`config.mk`:
```
export PLATFORM = ihp-sg13g2
export DESIGN_NAME = single_ram_arbiter
export DESIGN_NICKNAME = d
export VERILOG_FILES = /design/src/rtl/single_ram_arbiter_pkg.sv /design/src/rtl/single_ram_arbiter_ram.sv /design/src/rtl/single_ram_arbiter.sv
export SDC_FILE = /design/constraint.sdc
export NUM_CORES = 1
export LEC_CHECK = 0
export BUFFER_PORTS_ARGS = -buffer_cell sg13g2_buf_2
export CORE_ASPECT_RATIO = 1.4
export CORE_UTILIZATION = 45
export CTS_CLUSTER_SIZE = 7
export DETAILED_ROUTE_END_ITERATION = 7
export PLACE_DENSITY = 0.63
export SYNTH_ARGS = -nofsm -noshare
export SYNTH_HDL_FRONTEND = slang
export SYNTH_SLANG_ARGS = --single-unit
```
`constraint.sdc`:
```
create_clock -name i_clk -period 18.4 [get_ports i_clk]
set_input_delay 4.6 -clock i_clk [delete_from_list [all_inputs] [get_ports i_clk]]
set_output_delay 4.6 -clock i_clk [all_outputs]
set_load 0.02 [all_outputs]
```
`src/rtl/single_ram_arbiter_pkg.sv`:
```
// Shared constants and helpers for the two-requester RAM arbiter.
package single_ram_arbiter_pkg;

    // Arbiter FSM encoding
    localparam logic [1:0] S_RR    = 2'd0;
    localparam logic [1:0] S_LOCK0 = 2'd1;
    localparam logic [1:0] S_LOCK1 = 2'd2;

    // Requester indices as stored in the last-granted register
    localparam logic REQ0 = 1'b0;
    localparam logic REQ1 = 1'b1;

    // Bits needed to represent value (minimum 1)
    function automatic int unsigned clogb2(input int unsigned value);
        int unsigned v;
        int unsigned result;
        v      = value;
        result = 0;
        while (v != 0) begin
            result = result + 1;
            v      = v >> 1;
        end
        return (result == 0) ? 1 : result;
    endfunction

endpackage

```
`src/rtl/single_ram_arbiter_ram.sv`:
```
// Single-port register RAM: synchronous write, combinational read, async clear.
module single_ram_arbiter_ram #(
    parameter int unsigned P_DATA_WIDTH = 4,
    parameter int unsigned P_ADDR_DEPTH = 128,
    parameter int unsigned P_ADDR_WIDTH = 7
) (
    input  logic                    clk,
    input  logic                    rst,
    input  logic                    ena,
    input  logic                    wea,
    input  logic [P_ADDR_WIDTH-1:0] addr,
    input  logic [P_DATA_WIDTH-1:0] wdata,
    output logic [P_DATA_WIDTH-1:0] rdata_c
);

    logic [P_DATA_WIDTH-1:0] mem [P_ADDR_DEPTH];
    logic                    in_range;

    // Addresses past the last word are legal but map to nothing
    assign in_range = 32'(addr) < P_ADDR_DEPTH;

    // Combinational read; out-of-range words read as zero
    always_comb begin
        rdata_c = '0;
        if (in_range) begin
            rdata_c = mem[addr];
        end
    end

    // Write port with whole-array clear on reset
    always_ff @(posedge clk or posedge rst) begin
        if (rst) begin
            for (int unsigned i = 0; i < P_ADDR_DEPTH; i++) begin
                mem[i] <= '0;
            end
        end else if (ena && wea && in_range) begin
            mem[addr] <= wdata;
        end
    end

endmodule

```
`src/rtl/single_ram_arbiter.sv`:
```
// Round-robin arbiter with bounded burst locking in front of one shared RAM.
module single_ram_arbiter
    import single_ram_arbiter_pkg::*;
#(
    parameter  int unsigned P_DATA_WIDTH = 4,
    parameter  int unsigned P_ADDR_DEPTH = 128,
    parameter  int unsigned P_MAX_BURST  = 8,
    localparam int unsigned P_ADDR_WIDTH = clogb2(P_ADDR_DEPTH - 1)
) (
    input  logic                    i_clk,
    input  logic                    i_rst,
    input  logic                    i_req0_valid,
    input  logic                    i_req0_wr,
    input  logic                    i_req0_lock,
    input  logic [P_ADDR_WIDTH-1:0] i_req0_addr,
    input  logic [P_DATA_WIDTH-1:0] i_req0_wdata,
    output logic                    o_req0_ready,
    output logic                    o_req0_rvalid,
    output logic [P_DATA_WIDTH-1:0] o_req0_rdata,
    input  logic                    i_req1_valid,
    input  logic                    i_req1_wr,
    input  logic                    i_req1_lock,
    input  logic [P_ADDR_WIDTH-1:0] i_req1_addr,
    input  logic [P_DATA_WIDTH-1:0] i_req1_wdata,
    output logic                    o_req1_ready,
    output logic                    o_req1_rvalid,
    output logic [P_DATA_WIDTH-1:0] o_req1_rdata
);

    localparam int unsigned CNT_W = clogb2(P_MAX_BURST);

    logic [1:0]              state, state_n;
    logic                    r_last, last_n;
    logic [CNT_W-1:0]        r_burst_cnt, cnt_n;
    logic                    grant0, grant1;
    logic                    ram_ena, ram_wea;
    logic [P_ADDR_WIDTH-1:0] ram_addr;
    logic [P_DATA_WIDTH-1:0] ram_wdata, ram_rdata_c;

    // Grant selection: lock owner first, otherwise round-robin
    always_comb begin
        grant0 = 1'b0;
        grant1 = 1'b0;
        case (state)
            S_LOCK0: begin
                grant0 = i_req0_valid;
                grant1 = ~i_req0_valid & i_req1_valid;
            end
            S_LOCK1: begin
                grant1 = i_req1_valid;
                grant0 = ~i_req1_valid & i_req0_valid;
            end
            default: begin
                if (i_req0_valid && i_req1_valid) begin
                    grant0 = (r_last == REQ1);
                    grant1 = (r_last == REQ0);
                end else begin
                    grant0 = i_req0_valid;
                    grant1 = i_req1_valid;
                end
            end
        endcase
        if (i_rst) begin
            grant0 = 1'b0;
            grant1 = 1'b0;
        end
    end

    assign o_req0_ready = grant0;
    assign o_req1_ready = grant1;

    // Next-state, fairness pointer and burst counter
    always_comb begin
        state_n = state;
        last_n  = r_last;
        cnt_n   = r_burst_cnt;
        case (state)
            S_LOCK0: begin
                if (!i_req0_valid) begin
                    state_n = S_RR;
                    last_n  = REQ0;
                    cnt_n   = '0;
                end else begin
                    cnt_n = r_burst_cnt + CNT_W'(1);
                    if (!i_req0_lock || cnt_n == CNT_W'(P_MAX_BURST)) begin
                        state_n = S_RR;
                        last_n  = REQ0;
                        cnt_n   = '0;
                    end
                end
            end
            S_LOCK1: begin
                if (!i_req1_valid) begin
                    state_n = S_RR;
                    last_n  = REQ1;
                    cnt_n   = '0;
                end else begin
                    cnt_n = r_burst_cnt + CNT_W'(1);
                    if (!i_req1_lock || cnt_n == CNT_W'(P_MAX_BURST)) begin
                        state_n = S_RR;
                        last_n  = REQ1;
                        cnt_n   = '0;
                    end
                end
            end
            default: begin
                state_n = S_RR;
                cnt_n   = '0;
                if (grant0) begin
                    last_n = REQ0;
                    if (i_req0_lock && P_MAX_BURST > 1) begin
                        state_n = S_LOCK0;
                        cnt_n   = CNT_W'(1);
                    end
                end else if (grant1) begin
                    last_n = REQ1;
                    if (i_req1_lock && P_MAX_BURST > 1) begin
                        state_n = S_LOCK1;
                        cnt_n   = CNT_W'(1);
                    end
                end
            end
        endcase
    end

    // Arbiter state registers
    always_ff @(posedge i_clk or posedge i_rst) begin
        if (i_rst) begin
            state       <= S_RR;
            r_last      <= REQ1;
            r_burst_cnt <= '0;
        end else begin
            state       <= state_n;
            r_last      <= last_n;
            r_burst_cnt <= cnt_n;
        end
    end

    // RAM command mux from the granted requester
    always_comb begin
        ram_ena   = grant0 | grant1;
        ram_wea   = grant0 ? i_req0_wr    : (grant1 & i_req1_wr);
        ram_addr  = grant0 ? i_req0_addr  : i_req1_addr;
        ram_wdata = grant0 ? i_req0_wdata : i_req1_wdata;
    end

    single_ram_arbiter_ram #(
        .P_DATA_WIDTH(P_DATA_WIDTH),
        .P_ADDR_DEPTH(P_ADDR_DEPTH),
        .P_ADDR_WIDTH(P_ADDR_WIDTH)
    ) u_ram (
        .clk    (i_clk),
        .rst    (i_rst),
        .ena    (ram_ena),
        .wea    (ram_wea),
        .addr   (ram_addr),
        .wdata  (ram_wdata),
        .rdata_c(ram_rdata_c)
    );

    // Per-requester read return, captured at the accepting edge
    always_ff @(posedge i_clk or posedge i_rst) begin
        if (i_rst) begin
            o_req0_rvalid <= 1'b0;
            o_req0_rdata  <= '0;
            o_req1_rvalid <= 1'b0;
            o_req1_rdata  <= '0;
        end else begin
            o_req0_rvalid <= grant0 & ~i_req0_wr;
            o_req1_rvalid <= grant1 & ~i_req1_wr;
            if (grant0 && !i_req0_wr) begin
                o_req0_rdata <= ram_rdata_c;
            end
            if (grant1 && !i_req1_wr) begin
                o_req1_rdata <= ram_rdata_c;
            end
        end
    end

endmodule

```
==> summary.txt, run 1 <==
Routing
  – Vias/cell: 7.79
  – Metal2 WL: 55900 um
  – Final wirelength: 111000 um
  – TritonRoute pass-1 iters: 5
  – Metal4 WL: 5330 um
  – DR iter-0 viols: 1445
  – Metal3 routed WL: 49300 um
  – Post-route ant nets: 0
  – Avg WL per Cell: 46.8 um
  – Total number of vias: 18414
  – Residual DRC: 0

Layout
  – Area Growth Syn to Fin: 9.08%
  – Final instance area: 51800 sq um
  – Nets: 2392
  – Antenna cells: 0
  – Share of layout cells above drive strength 1: 9.13%

Timing
  – Pins over their fanout limit: 1
  – Minimum clock period: 10.22 ns
  – Fin Clk Skew: 0.0112 ns
  – Fmax: 0.0979 GHz
  – Setup_tns: 0 ns
  – Worst slew pin tran: 0.629 ns
  – Fin. max-slew vios: 0
  – RSZ-0062 raised after global routing: false
  – Post-Route Hold Slack: 0.270 ns
  – Fin worst setup slack: 8.18 ns
  – Final hold violation count: 0
  – Final period util: 55.5%
  – Endpoints failing setup: 0
  – Worst rel slew slack: 74.9%

Critical path
  – Slowest CP cell: a221oi_1
  – Critical path fanouts, max: 8
  – Cell Chain, Critical Path: buf_2, nand2b_1, a221oi_1, buf_2
  – Critical Path Start Type: input pin
  – CP endpoint kind: output pin
  – Most frequent CP cell: buf_2
  – CP max stage delay: 0.49 ns
  – CP Class: input pin to output pin
  – Worst EP required: 13.80 ns
  – R2R Setup Slk: 14.16 ns
  – Worst EP arrival: 5.62 ns

Power
  – Worst VDD drop: 0.00158 V
  – Reg power frac: 55.1%
  – Pwr/cell area: 59.2 nW/um^2
  – Switching power total: 544 uW
  – Clock power frac: 37.1%
  – Logic pwr share: 7.7%
  – Net Sw Frac: 17.7%
  – LEAKAGE: 3.66 uW
  – Cell Int Power: 2520 uW

Clock network
  – Clock slew seen by the registers of the worst setup and hold paths: 0.02 ns
  – Resized cells post-CTS: 0
  – Num CTS Buffers: 93
  – CTS max path bufs: 3
  – CTS tree: done
  – H-tree depth: 4
  – Hold_buf cts: 0
  – Worst-Skew Late Latency: 0.33 ns
  – Root Buffer: buf_16
  – Clock sinks: 529
  – Buffer count from post-CTS setup fixing: 0

Synth
  – Avg Cell Area, Syn: 22.1 sq um
  – Seq/Total Area, Yosys: 54.6%
  – Post-synth cell types: 39
  – Synth Cell Area: 47500 sq um
  – Seq cells post-synth: 529
  – Yosys warns: 1
  – Mapped Cells: 2154
  – Syn nets: 2184

Hold path
  – HP Class: flip-flop to flip-flop

Die
  – Initial cell density of the core: 45.4%
  – Number of I/O pins: 42
  – Core area: 105000 sq um
  – Num rows: 101
  – Die area: 130000 sq um
  – Die Span X: 310 um
  – Die H: 419 um
  – Taps Inserted: 0

Placement
  – Place WS: 8.21 ns
  – Post-place instance area: 47400 sq um
  – Port Buffer Count: 41
  – Gpl congestion: 0.513
  – DP HPWL: 82500 um

Global routing
  – GR Layer Usage Metal4: 0.586%
  – Largest net degree at the start of global routing: 17
  – Global-route wire length before repair: 160000 um
  – Most utilized layer in the global route result: Metal2
  – Vias in the first global route: 19210
  – Gr usage total: 10.9%
  – Metal2 Use GR: 26.8%
  – GRT Residual Overflow: 0
  – Initial antenna violation count: 0
  – Grt Metal3 use: 17.2%

Job
  – Max-cap check violation count: 0

Run status
  – Status: complete, but fails checks
  – Violated checks: max-fanout violations
## synth_stat cells, drive strengths merged
cell type / number / share of area [%]
mux2: 609 / 23
dfrbpq: 529 / 55
buf: 217 / 5.4
nor2: 177 / 3.2
a22oi: 117 / 2.7
nand2: 75 / 1.2
o21ai: 71 / 1.4
a21oi: 66 / 1.3
a221oi: 65 / 2.0
and2: 33 / 0.63
nand3: 28 / 0.53
inv: 27 / 0.31
a21o: 26 / 0.70
nand2b: 19 / 0.37
nor2b: 19 / 0.37
nand4: 16 / 0.37
or2: 16 / 0.31
nor3: 13 / 0.26
and3: 8 / 0.21
mux4: 7 / 0.56
nor4: 6 / 0.16
and4: 3 / 0.092
nand3b: 2 / 0.053
or4: 2 / 0.061
xnor2: 2 / 0.061
xor2: 1 / 0.031
## flip-flops by register name (all words and copies together) (netlist names)
name           count
u_ram.mem        512
o_req0_rdata       4
o_req1_rdata       4
r_burst_cnt        4
state              2
o_req0_rvalid      1
o_req1_rvalid      1
r_last             1
## power groups by stage
stage	logic [uW]	clock network, uW	registers [uW]
finish	237	1140	1690
global route	254	1180	1700
detailed placement	233	0	1700
floorplan	167	0	1740
global placement	230	0	1700
CTS	234	1140	1690
## per-layer routing
metal | vias up | share of wire (%)
Metal1 | 8609 | -
Metal2 | 9173 | 51
Metal3 | 621 | 45
Metal4 | 11 | 4.8
Metal5 | - | 0.064
## cell families after synthesis
family | Yosys count | synth area share, %
compound gates | 345 | 7.98
buf+inv | 244 | 5.74
xor+xnor | 3 | 0.0917
flops | 529 | 54.6
simple gates | 417 | 7.81
mux | 616 | 23.8
## cells in the final DEF (no fill, tap or decap), drive strengths merged
cell    synthesis  final
nor2b          19     19
nor4            6      6
xnor2           2      2
mux4            7      7
and2           33     33
mux2          609    609
inv            27     27
nor2          177    177
a221oi         65     65
or4             2      2
nand2b         19     19
nand3b          2      2
a21oi          66     66
xor2            1      1
and3            8      8
and4            3      3
nand2          75     75
or2            16     16
nor3           13     13
o21ai          71     71
buf           217    428
a21o           26     26
nand3          28     28
dfrbpq        529    529
nand4          16     16
a22oi         117    117
## worst max-delay path: cells and delay by family
kind / cells / cell delay (ns)
AOI/OAI and AO/OA: 1 / 0.49
buffers and inverters: 2 / 0.30
and+or+nand+nor: 1 / 0.23
## path summary, 6_finish.rpt
| path | depth (start not counted) | start | end |
|---|---|---|---|
| worst max-delay path | 4 | i_rst | o_req0_ready |
| min in group asynchronous | 2 | i_rst | u_ram.mem[397] |
| worst min register to register | 2 | r_burst_cnt[3] | r_burst_cnt[3] |
| max in group asynchronous | 10 | i_rst | u_ram.mem[180] |
| worst max register to register | 16 | state[1] | o_req0_rdata[0] |
| worst min-delay path | 2 | r_burst_cnt[3] | r_burst_cnt[3] |
## per-stage QoR
step | utilization (%) | power (uW) | instances
floorplan | - | 1910 | 2154
global placement | 45.3 | 1930 | 2267
detailed placement | 45.3 | 1940 | 2267
CTS | 49.5 | 3060 | 2365
global route | 49.5 | 3130 | 2365
finish | 49.5 | 3070 | 2365
## cell type report
cell class              instances  area, sq um
fillers                      5581        52800
flip-flops and latches        529        25900
multi-input cells            1381        18900
clock buffers                  98         4420
repair buffers                330         2470
inverters                      27          147
(Power assumes the default switching activity.)
==> inputs of run 2 (changes only) <==
clock period = 10.7 ns   (was 18.4 ns; I/O delays follow)
==> run 2 against run 1 <==
  * The run still ends with max-fanout violations unresolved
  * Clock skew up 0.011 ns
  * Non-clock buffer count unchanged
  * Largest cell class unchanged
  * First-iteration DRC count up 0.90%
  * Largest power group unchanged
  * Total power up 72%
  * Critical endpoint unchanged
  * Via count up 2.4%
  * Global-route usage up 0.45 points
  * Clock-buffer cell count unchanged
  * Highest routed layer unchanged
  * Utilization about the same
==> summary.txt, run 2 (synthesized netlist as in run 1, its figures left out) <==
Global routing
  – Vias in the first global route: 19298 (+0.46%)
  – Initial antenna violation count: 0 (unchanged)
  – Largest net degree at the start of global routing: 17 (unchanged)
  – Global-route wire length before repair: 165000 um (+3.1%)
  – Gr usage total: 11.3% (+0.45 points)
  – GRT Residual Overflow: 0 (unchanged)

Critical path
  – Worst EP arrival: 3.58 ns (-2.04 ns)
  – Most frequent CP cell: buf_2
  – Critical Path Start Type: input pin
  – R2R depth: 16 (unchanged)
  – Cell Chain, Critical Path: buf_2, nand2b_1, a221oi_1, buf_2
  – CP Class: input pin to output pin
  – Worst EP required: 8.03 ns (-5.77 ns)
  – RR Startpoint: state[1]
  – CP endpoint kind: output pin
  – CP max stage delay: 0.41 ns (-0.08 ns)
  – Worst Path Buf+Inv: 2 (unchanged)
  – Worst R2R End: o_req0_rdata[0]
  – Slowest CP cell: a221oi_1
  – Top Family by Delay on Critical Path: compound AO/OA/AOI/OAI gates
  – Critical path fanouts, max: 4 (-4)
  – R2R Setup Slk: 6.89 ns (-7.27 ns)

Routing
  – Avg WL per Cell: 48.7 um (+4.0%)
  – Total number of vias: 18860 (+2.4%)
  – DR iter-0 viols: 1458 (+0.90%)
  – Residual DRC: 0 (unchanged)
  – Metal4 WL: 7430 um (+39%)
  – Post-route ant nets: 0 (unchanged)
  – TritonRoute pass-1 iters: 5 (unchanged)
  – Vias/cell: 7.97 (+2.4%)
  – Metal2 WL: 57700 um (+3.1%)
  – Final wirelength: 115000 um (+4.0%)
  – Metal3 routed WL: 49700 um (+0.79%)

Layout
  – Area Growth Syn to Fin: 9.09% (about the same)
  – Largest reg by FF count: u_ram.mem
  – Most frequent cells in the layout: mux2_1 (608), dfrbpq_1 (529), buf_1 (289)
  – Max reg flops: 512 (unchanged)
  – Antenna cells: 0 (unchanged)
  – Share of layout cells above drive strength 1: 9.18% (+0.042 points)
  – Nets: 2392 (unchanged)
  – Fin cells: 2365 (unchanged)
  – Most common cell after layout, fill and taps aside: mux2_1

Clock network
  – Clock slew seen by the registers of the worst setup and hold paths: 0.02 ns (about the same)
  – Hold_buf cts: 0 (unchanged)
  – Buffer count from post-CTS setup fixing: 0 (unchanged)
  – CTS tree: done
  – Clock sinks: 529 (unchanged)
  – Root Buffer: buf_16
  – H-tree depth: 4 (unchanged)
  – CTS max path bufs: 3 (unchanged)
  – Resized cells post-CTS: 0 (unchanged)
  – Worst-Skew Late Latency: 0.34 ns (about the same)
  – Num CTS Buffers: 93 (unchanged)

Timing
  – Pins over their fanout limit: 1 (unchanged)
  – Worst slew pin tran: 0.626 ns (-0.00327 ns)
  – Worst rel slew slack: 75.0% (+0.13 points)
  – Final hold violation count: 0 (unchanged)
  – Fin. max-slew vios: 0 (unchanged)
  – RSZ-0062 raised after global routing: false
  – Final period util: 58.5%
  – Fmax: 0.160 GHz
  – Fin Clk Skew: 0.0222 ns (+0.0110 ns)
  – Minimum clock period: 6.26 ns
  – Setup_tns: 0 ns (unchanged)
  – Endpoints failing setup: 0 (unchanged)

Power
  – Pwr/cell area: 102 nW/um^2 (+72%)
  – Worst VDD drop: 0.00133 V (-16%)
  – LEAKAGE: 3.66 uW (+0.12%)

Die
  – Die H: 419 um (unchanged)
  – Core area: 105000 sq um (unchanged)
  – Num rows: 101 (unchanged)
  – Initial cell density of the core: 45.4% (unchanged)
  – Taps Inserted: 0 (unchanged)
  – Die Span X: 310 um (unchanged)
  – Number of I/O pins: 42 (unchanged)
  – Die area: 130000 sq um (unchanged)

Hold path
  – Hold depth: 2 (unchanged)
  – HP Class: flip-flop to flip-flop
  – Hold Crit Start: r_burst_cnt[3]
  – Worst Hold End: r_burst_cnt[3]

Placement
  – DP HPWL: 86600 um (+5.0%)
  – Gpl congestion: 0.521 (+1.6%)
  – Port Buffer Count: 41 (unchanged)
  – Cells after DPL: 2267 (unchanged)

Run status
  – Status: complete, but fails checks
  – Violated checks: max-fanout violations

Job
  – Max-cap check violation count: 0 (unchanged)
## run 2: cell count changes in the layout (fill, tap and decap cells not counted)
cell / before / now
inv_2: 0 / 1
inv_1: 27 / 26
## run 2: worst max-delay path by stage
stage          cells past startpoint  start         endpoint
4_1_cts                            4  i_rst     o_req0_ready
2_1_floorplan                      3  i_rst     o_req1_ready
3_3_place_gp                       4  i_rst     o_req0_ready
6_report                           4  i_rst     o_req0_ready
5_1_grt                            4  i_rst     o_req0_ready
3_5_place_dp                      17  i_rst  o_req0_rdata[0]
## run 2: layout make-up
type	count	area [sq um]
multi-input cells	1381	18900
flip-flops and latches	529	25900
clock buffers	98	4420
inverters	27	149
fillers	5553	52800
repair buffers	330	2470
## run 2: report_power, final
part           internal (uW)  switching (uW)
sequential              2860            55.2
clock                   1320             639
combinational            152             252
## run 2: worst reg2reg max path: stages, from the launching register on
cell	delay, ns
dfrbpq_1	0.23
and2_2	0.12
a221oi_1	0.43
buf_1	0.29
buf_1	0.26
mux2_1	0.28
buf_1	0.22
buf_1	0.31
buf_1	0.23
buf_1	0.23
mux2_1	0.22
a221oi_1	0.15
o21ai_1	0.11
nand2_1	0.06
nand4_1	0.22
nor4_2	0.22
a21oi_1	0.10
## run 2: through the flow
step           instance area [sq um]  hold slack (ns)  setup WS (ns)  util [%]  power, uW
5_1_grt                        51800            0.280           4.32      49.5       5400
3_3_place_gp                   47400            0.258           4.43      45.3       3330
4_1_cts                        51800            0.267           4.41      49.5       5280
3_5_place_dp                   47400            0.261           4.38      45.3       3340
6_report                       51800            0.268           4.44      49.5       5290
2_1_floorplan                  47500            0.250          0.864         -       3240
## run 2: routing by layer
metal   vias up  GRT usage, %  part of all wire (%)
Metal5        -        0.0104                  0.23
Metal4       27          1.03                   6.5
Metal3      799          17.3                    43
Metal2     9422          28.3                    50
Metal1     8612             -                     -
==> inputs of run 3 (changes only) <==
clock period = 6.3 ns   (was 10.7 ns; I/O delays follow)
==> run 3 against run 2 <==
  * Wire length shrank 2.0%
  * Clock skew grew 0.0032 ns
  * Highest routed layer unchanged
  * The flow still finishes with violations (max-fanout violations)
  * Die area is the same
  * Cell count grew 0.47%
  * Critical path depth grew 10
  * Final area grew 0.18%
  * Register-to-register slack lost 4.4 ns
  * Largest power group unchanged
  * Utilization grew 0.087 points
  * Hold slack gained 0.014 ns
==> summary.txt, run 3 (synthesized netlist as in run 1, its figures left out) <==
Run status
  – Status: complete, but fails checks
  – Violated checks: max-fanout violations

Critical path
  – CP endpoint kind: flip-flop
  – CP max stage delay: 0.57 ns (+0.16 ns)
  – Worst Path Buf+Inv: 5 (+3)
  – Critical path fanouts, max: 7 (+3)
  – Cell Chain, Critical Path: buf_2, nand2b_1, a221oi_1, buf_1, buf_1, mux2_1, buf_1, buf_1, a22oi_1, o21ai_1, a221oi_1, nand4_1, or4_1, mux2_1
  – Worst EP required: 6.50 ns (-1.53 ns)
  – Top Family by Delay on Critical Path: compound AO/OA/AOI/OAI gates
  – Slowest CP cell: a221oi_1
  – Worst EP arrival: 5.10 ns (+1.52 ns)
  – CP Class: input pin to flip-flop
  – Critical Path Start Type: input pin
  – Most frequent CP cell: buf_1

Routing
  – Vias/cell: 7.92 (-0.63%)
  – Final wirelength: 113000 um (-2.0%)
  – Total number of vias: 18828 (-0.17%)
  – TritonRoute pass-1 iters: 5 (unchanged)
  – Residual DRC: 0 (unchanged)
  – Avg WL per Cell: 47.4 um (-2.5%)
  – DR iter-0 viols: 1498 (+2.7%)
  – Post-route ant nets: 0 (unchanged)

Power
  – Total power: 8960 uW (+69%)
  – Switching power total: 1590 uW (+68%)
  – Logic pwr share: 7.7% (about the same)
  – Pwr/cell area: 173 nW/um^2 (+69%)
  – Clock power frac: 37.1% (about the same)
  – Worst VDD drop: 0.00392 V (+190%)
  – Reg power frac: 55.2% (about the same)
  – Cell Int Power: 7370 uW (+70%)
  – Net Sw Frac: 17.7% (-0.18 points)
  – LEAKAGE: 3.66 uW (-0.22%)

Die
  – Die H: 419 um (unchanged)
  – Die Span X: 310 um (unchanged)
  – Number of I/O pins: 42 (unchanged)
  – Initial cell density of the core: 45.4% (unchanged)
  – Core area: 105000 sq um (unchanged)
  – Num rows: 101 (unchanged)
  – Taps Inserted: 0 (unchanged)
  – Die area: 130000 sq um (unchanged)

Layout
  – Register Area: 25900 sq um (unchanged)
  – Nets: 2403 (+0.46%)
  – Area Growth Syn to Fin: 9.28%
  – Area of the multi-input gates: 18900 sq um (unchanged)
  – Share of layout cells above drive strength 1: 9.30% (+0.13 points)
  – Fillers: 5588 (+0.63%)
  – Antenna cells: 0 (unchanged)
  – Largest reg by FF count: u_ram.mem
  – Max reg flops: 512 (unchanged)
  – Most frequent cells in the layout: mux2_1 (608), dfrbpq_1 (529), buf_1 (296)
  – Most common cell after layout, fill and taps aside: mux2_1

Global routing
  – Initial antenna violation count: 0 (unchanged)
  – Vias in the first global route: 19432 (+0.69%)
  – GRT Residual Overflow: 0 (unchanged)
  – Largest net degree at the start of global routing: 17 (unchanged)
  – Gr usage total: 11.1% (-0.21 points)
  – Global-route wire length before repair: 163000 um (-1.6%)

Clock network
  – Buffer count from post-CTS setup fixing: 0 (unchanged)
  – Root Buffer: buf_16
  – Hold_buf cts: 0 (unchanged)
  – Num CTS Buffers: 93 (unchanged)
  – Clock sinks: 529 (unchanged)
  – Clock slew seen by the registers of the worst setup and hold paths: 0.02 ns (about the same)
  – CTS tree: done
  – CTS max path bufs: 3 (unchanged)
  – Resized cells post-CTS: 0 (unchanged)
  – Worst-Skew Late Latency: 0.34 ns (about the same)
  – H-tree depth: 4 (unchanged)

Placement
  – Gpl congestion: 0.511 (-2.0%)
  – Place WS: 1.18 ns (-3.20 ns)
  – Port Buffer Count: 41 (unchanged)
  – DP HPWL: 84700 um (-2.2%)

Timing
  – Pins over their fanout limit: 1 (unchanged)
  – Setup_tns: 0 ns (unchanged)
  – Endpoints failing setup: 0 (unchanged)
  – Fin. max-slew vios: 0 (unchanged)
  – Worst rel slew slack: 68.4% (-6.6 points)
  – Minimum clock period: 4.90 ns
  – Worst slew pin tran: 0.792 ns (+0.166 ns)
  – Final period util: 77.7%
  – Final hold violation count: 0 (unchanged)
  – RSZ-0062 raised after global routing: false
  – Fin Clk Skew: 0.0254 ns (+0.00318 ns)
  – Fin worst setup slack: 1.40 ns (-3.04 ns)
  – Fmax: 0.204 GHz

Hold path
  – HP Class: flip-flop to flip-flop

Job
  – Max-cap check violation count: 0 (unchanged)
==> run 3: cell count changes in the layout (fill, tap and decap cells not counted), sizes merged <==
cell and delta:
buf +11
==> run 3: final timing paths <==
kind	from	endpoint	slack, ns	cells past startpoint
max in group asynchronous	i_rst	u_ram.mem[354]	2.88	11
min reg2reg	r_burst_cnt[3]	r_burst_cnt[3]	0.28	2
min	r_burst_cnt[3]	r_burst_cnt[3]	0.28	2
min in group asynchronous	i_rst	u_ram.mem[403]	1.50	2
max	i_rst	o_req0_rdata[3]	1.40	14
max reg2reg	state[1]	o_req0_rdata[3]	2.54	13
==> run 3: worst register-to-register path, delay by kind of cell, from the launching register on <==
| family | cells | stage delay [ns] |
|---|---|---|
| AO/OA/AOI/OAI | 4 | 1.41 |
| buffers and inverters | 4 | 0.94 |
| flip-flops | 1 | 0.22 |
| multiplexers | 2 | 0.44 |
| AND/OR/NAND/NOR | 3 | 0.63 |
==> run 3: power by group through the flow <==
| stage | clock network [uW] | logic [uW] | registers (uW) |
|---|---|---|---|
| global route | 3440 | 742 | 4960 |
| detailed placement | 0 | 679 | 4980 |
| finish | 3320 | 692 | 4950 |
| global placement | 0 | 674 | 4980 |
| floorplan | 0 | 487 | 4980 |
| CTS | 3320 | 684 | 4950 |
==> run 3: area by class of cell <==
type                       count  area share, %
sequential                   529           49.9
multi-input combinational   1381           36.3
clock buffer                  98           8.52
timing repair buffer         341           4.92
inverter                      27          0.294
==> run 3: stage by stage <==
stage | utilization [%] | cells | instance area (sq um) | hold slack [ns]
6_report | 49.6 | 2376 | 51900 | 0.282
4_1_cts | 49.6 | 2376 | 51900 | 0.286
5_1_grt | 49.6 | 2376 | 51900 | 0.300
3_3_place_gp | 45.4 | 2278 | 47500 | 0.258
3_5_place_dp | 45.4 | 2278 | 47500 | 0.271
2_1_floorplan | - | 2154 | 47500 | 0.250
==> run 3: layer usage <==
metal | wire [um] | up-vias | part of all wire [%] | global-route usage [%]
Metal4 | 6190 | 8 | 5.5 | 0.690
Metal2 | 57000 | 9505 | 51 | 27.7
Metal3 | 49600 | 677 | 44 | 17.2
Metal5 | 19 | - | 0.017 | 0
Metal1 | - | 8638 | - | -
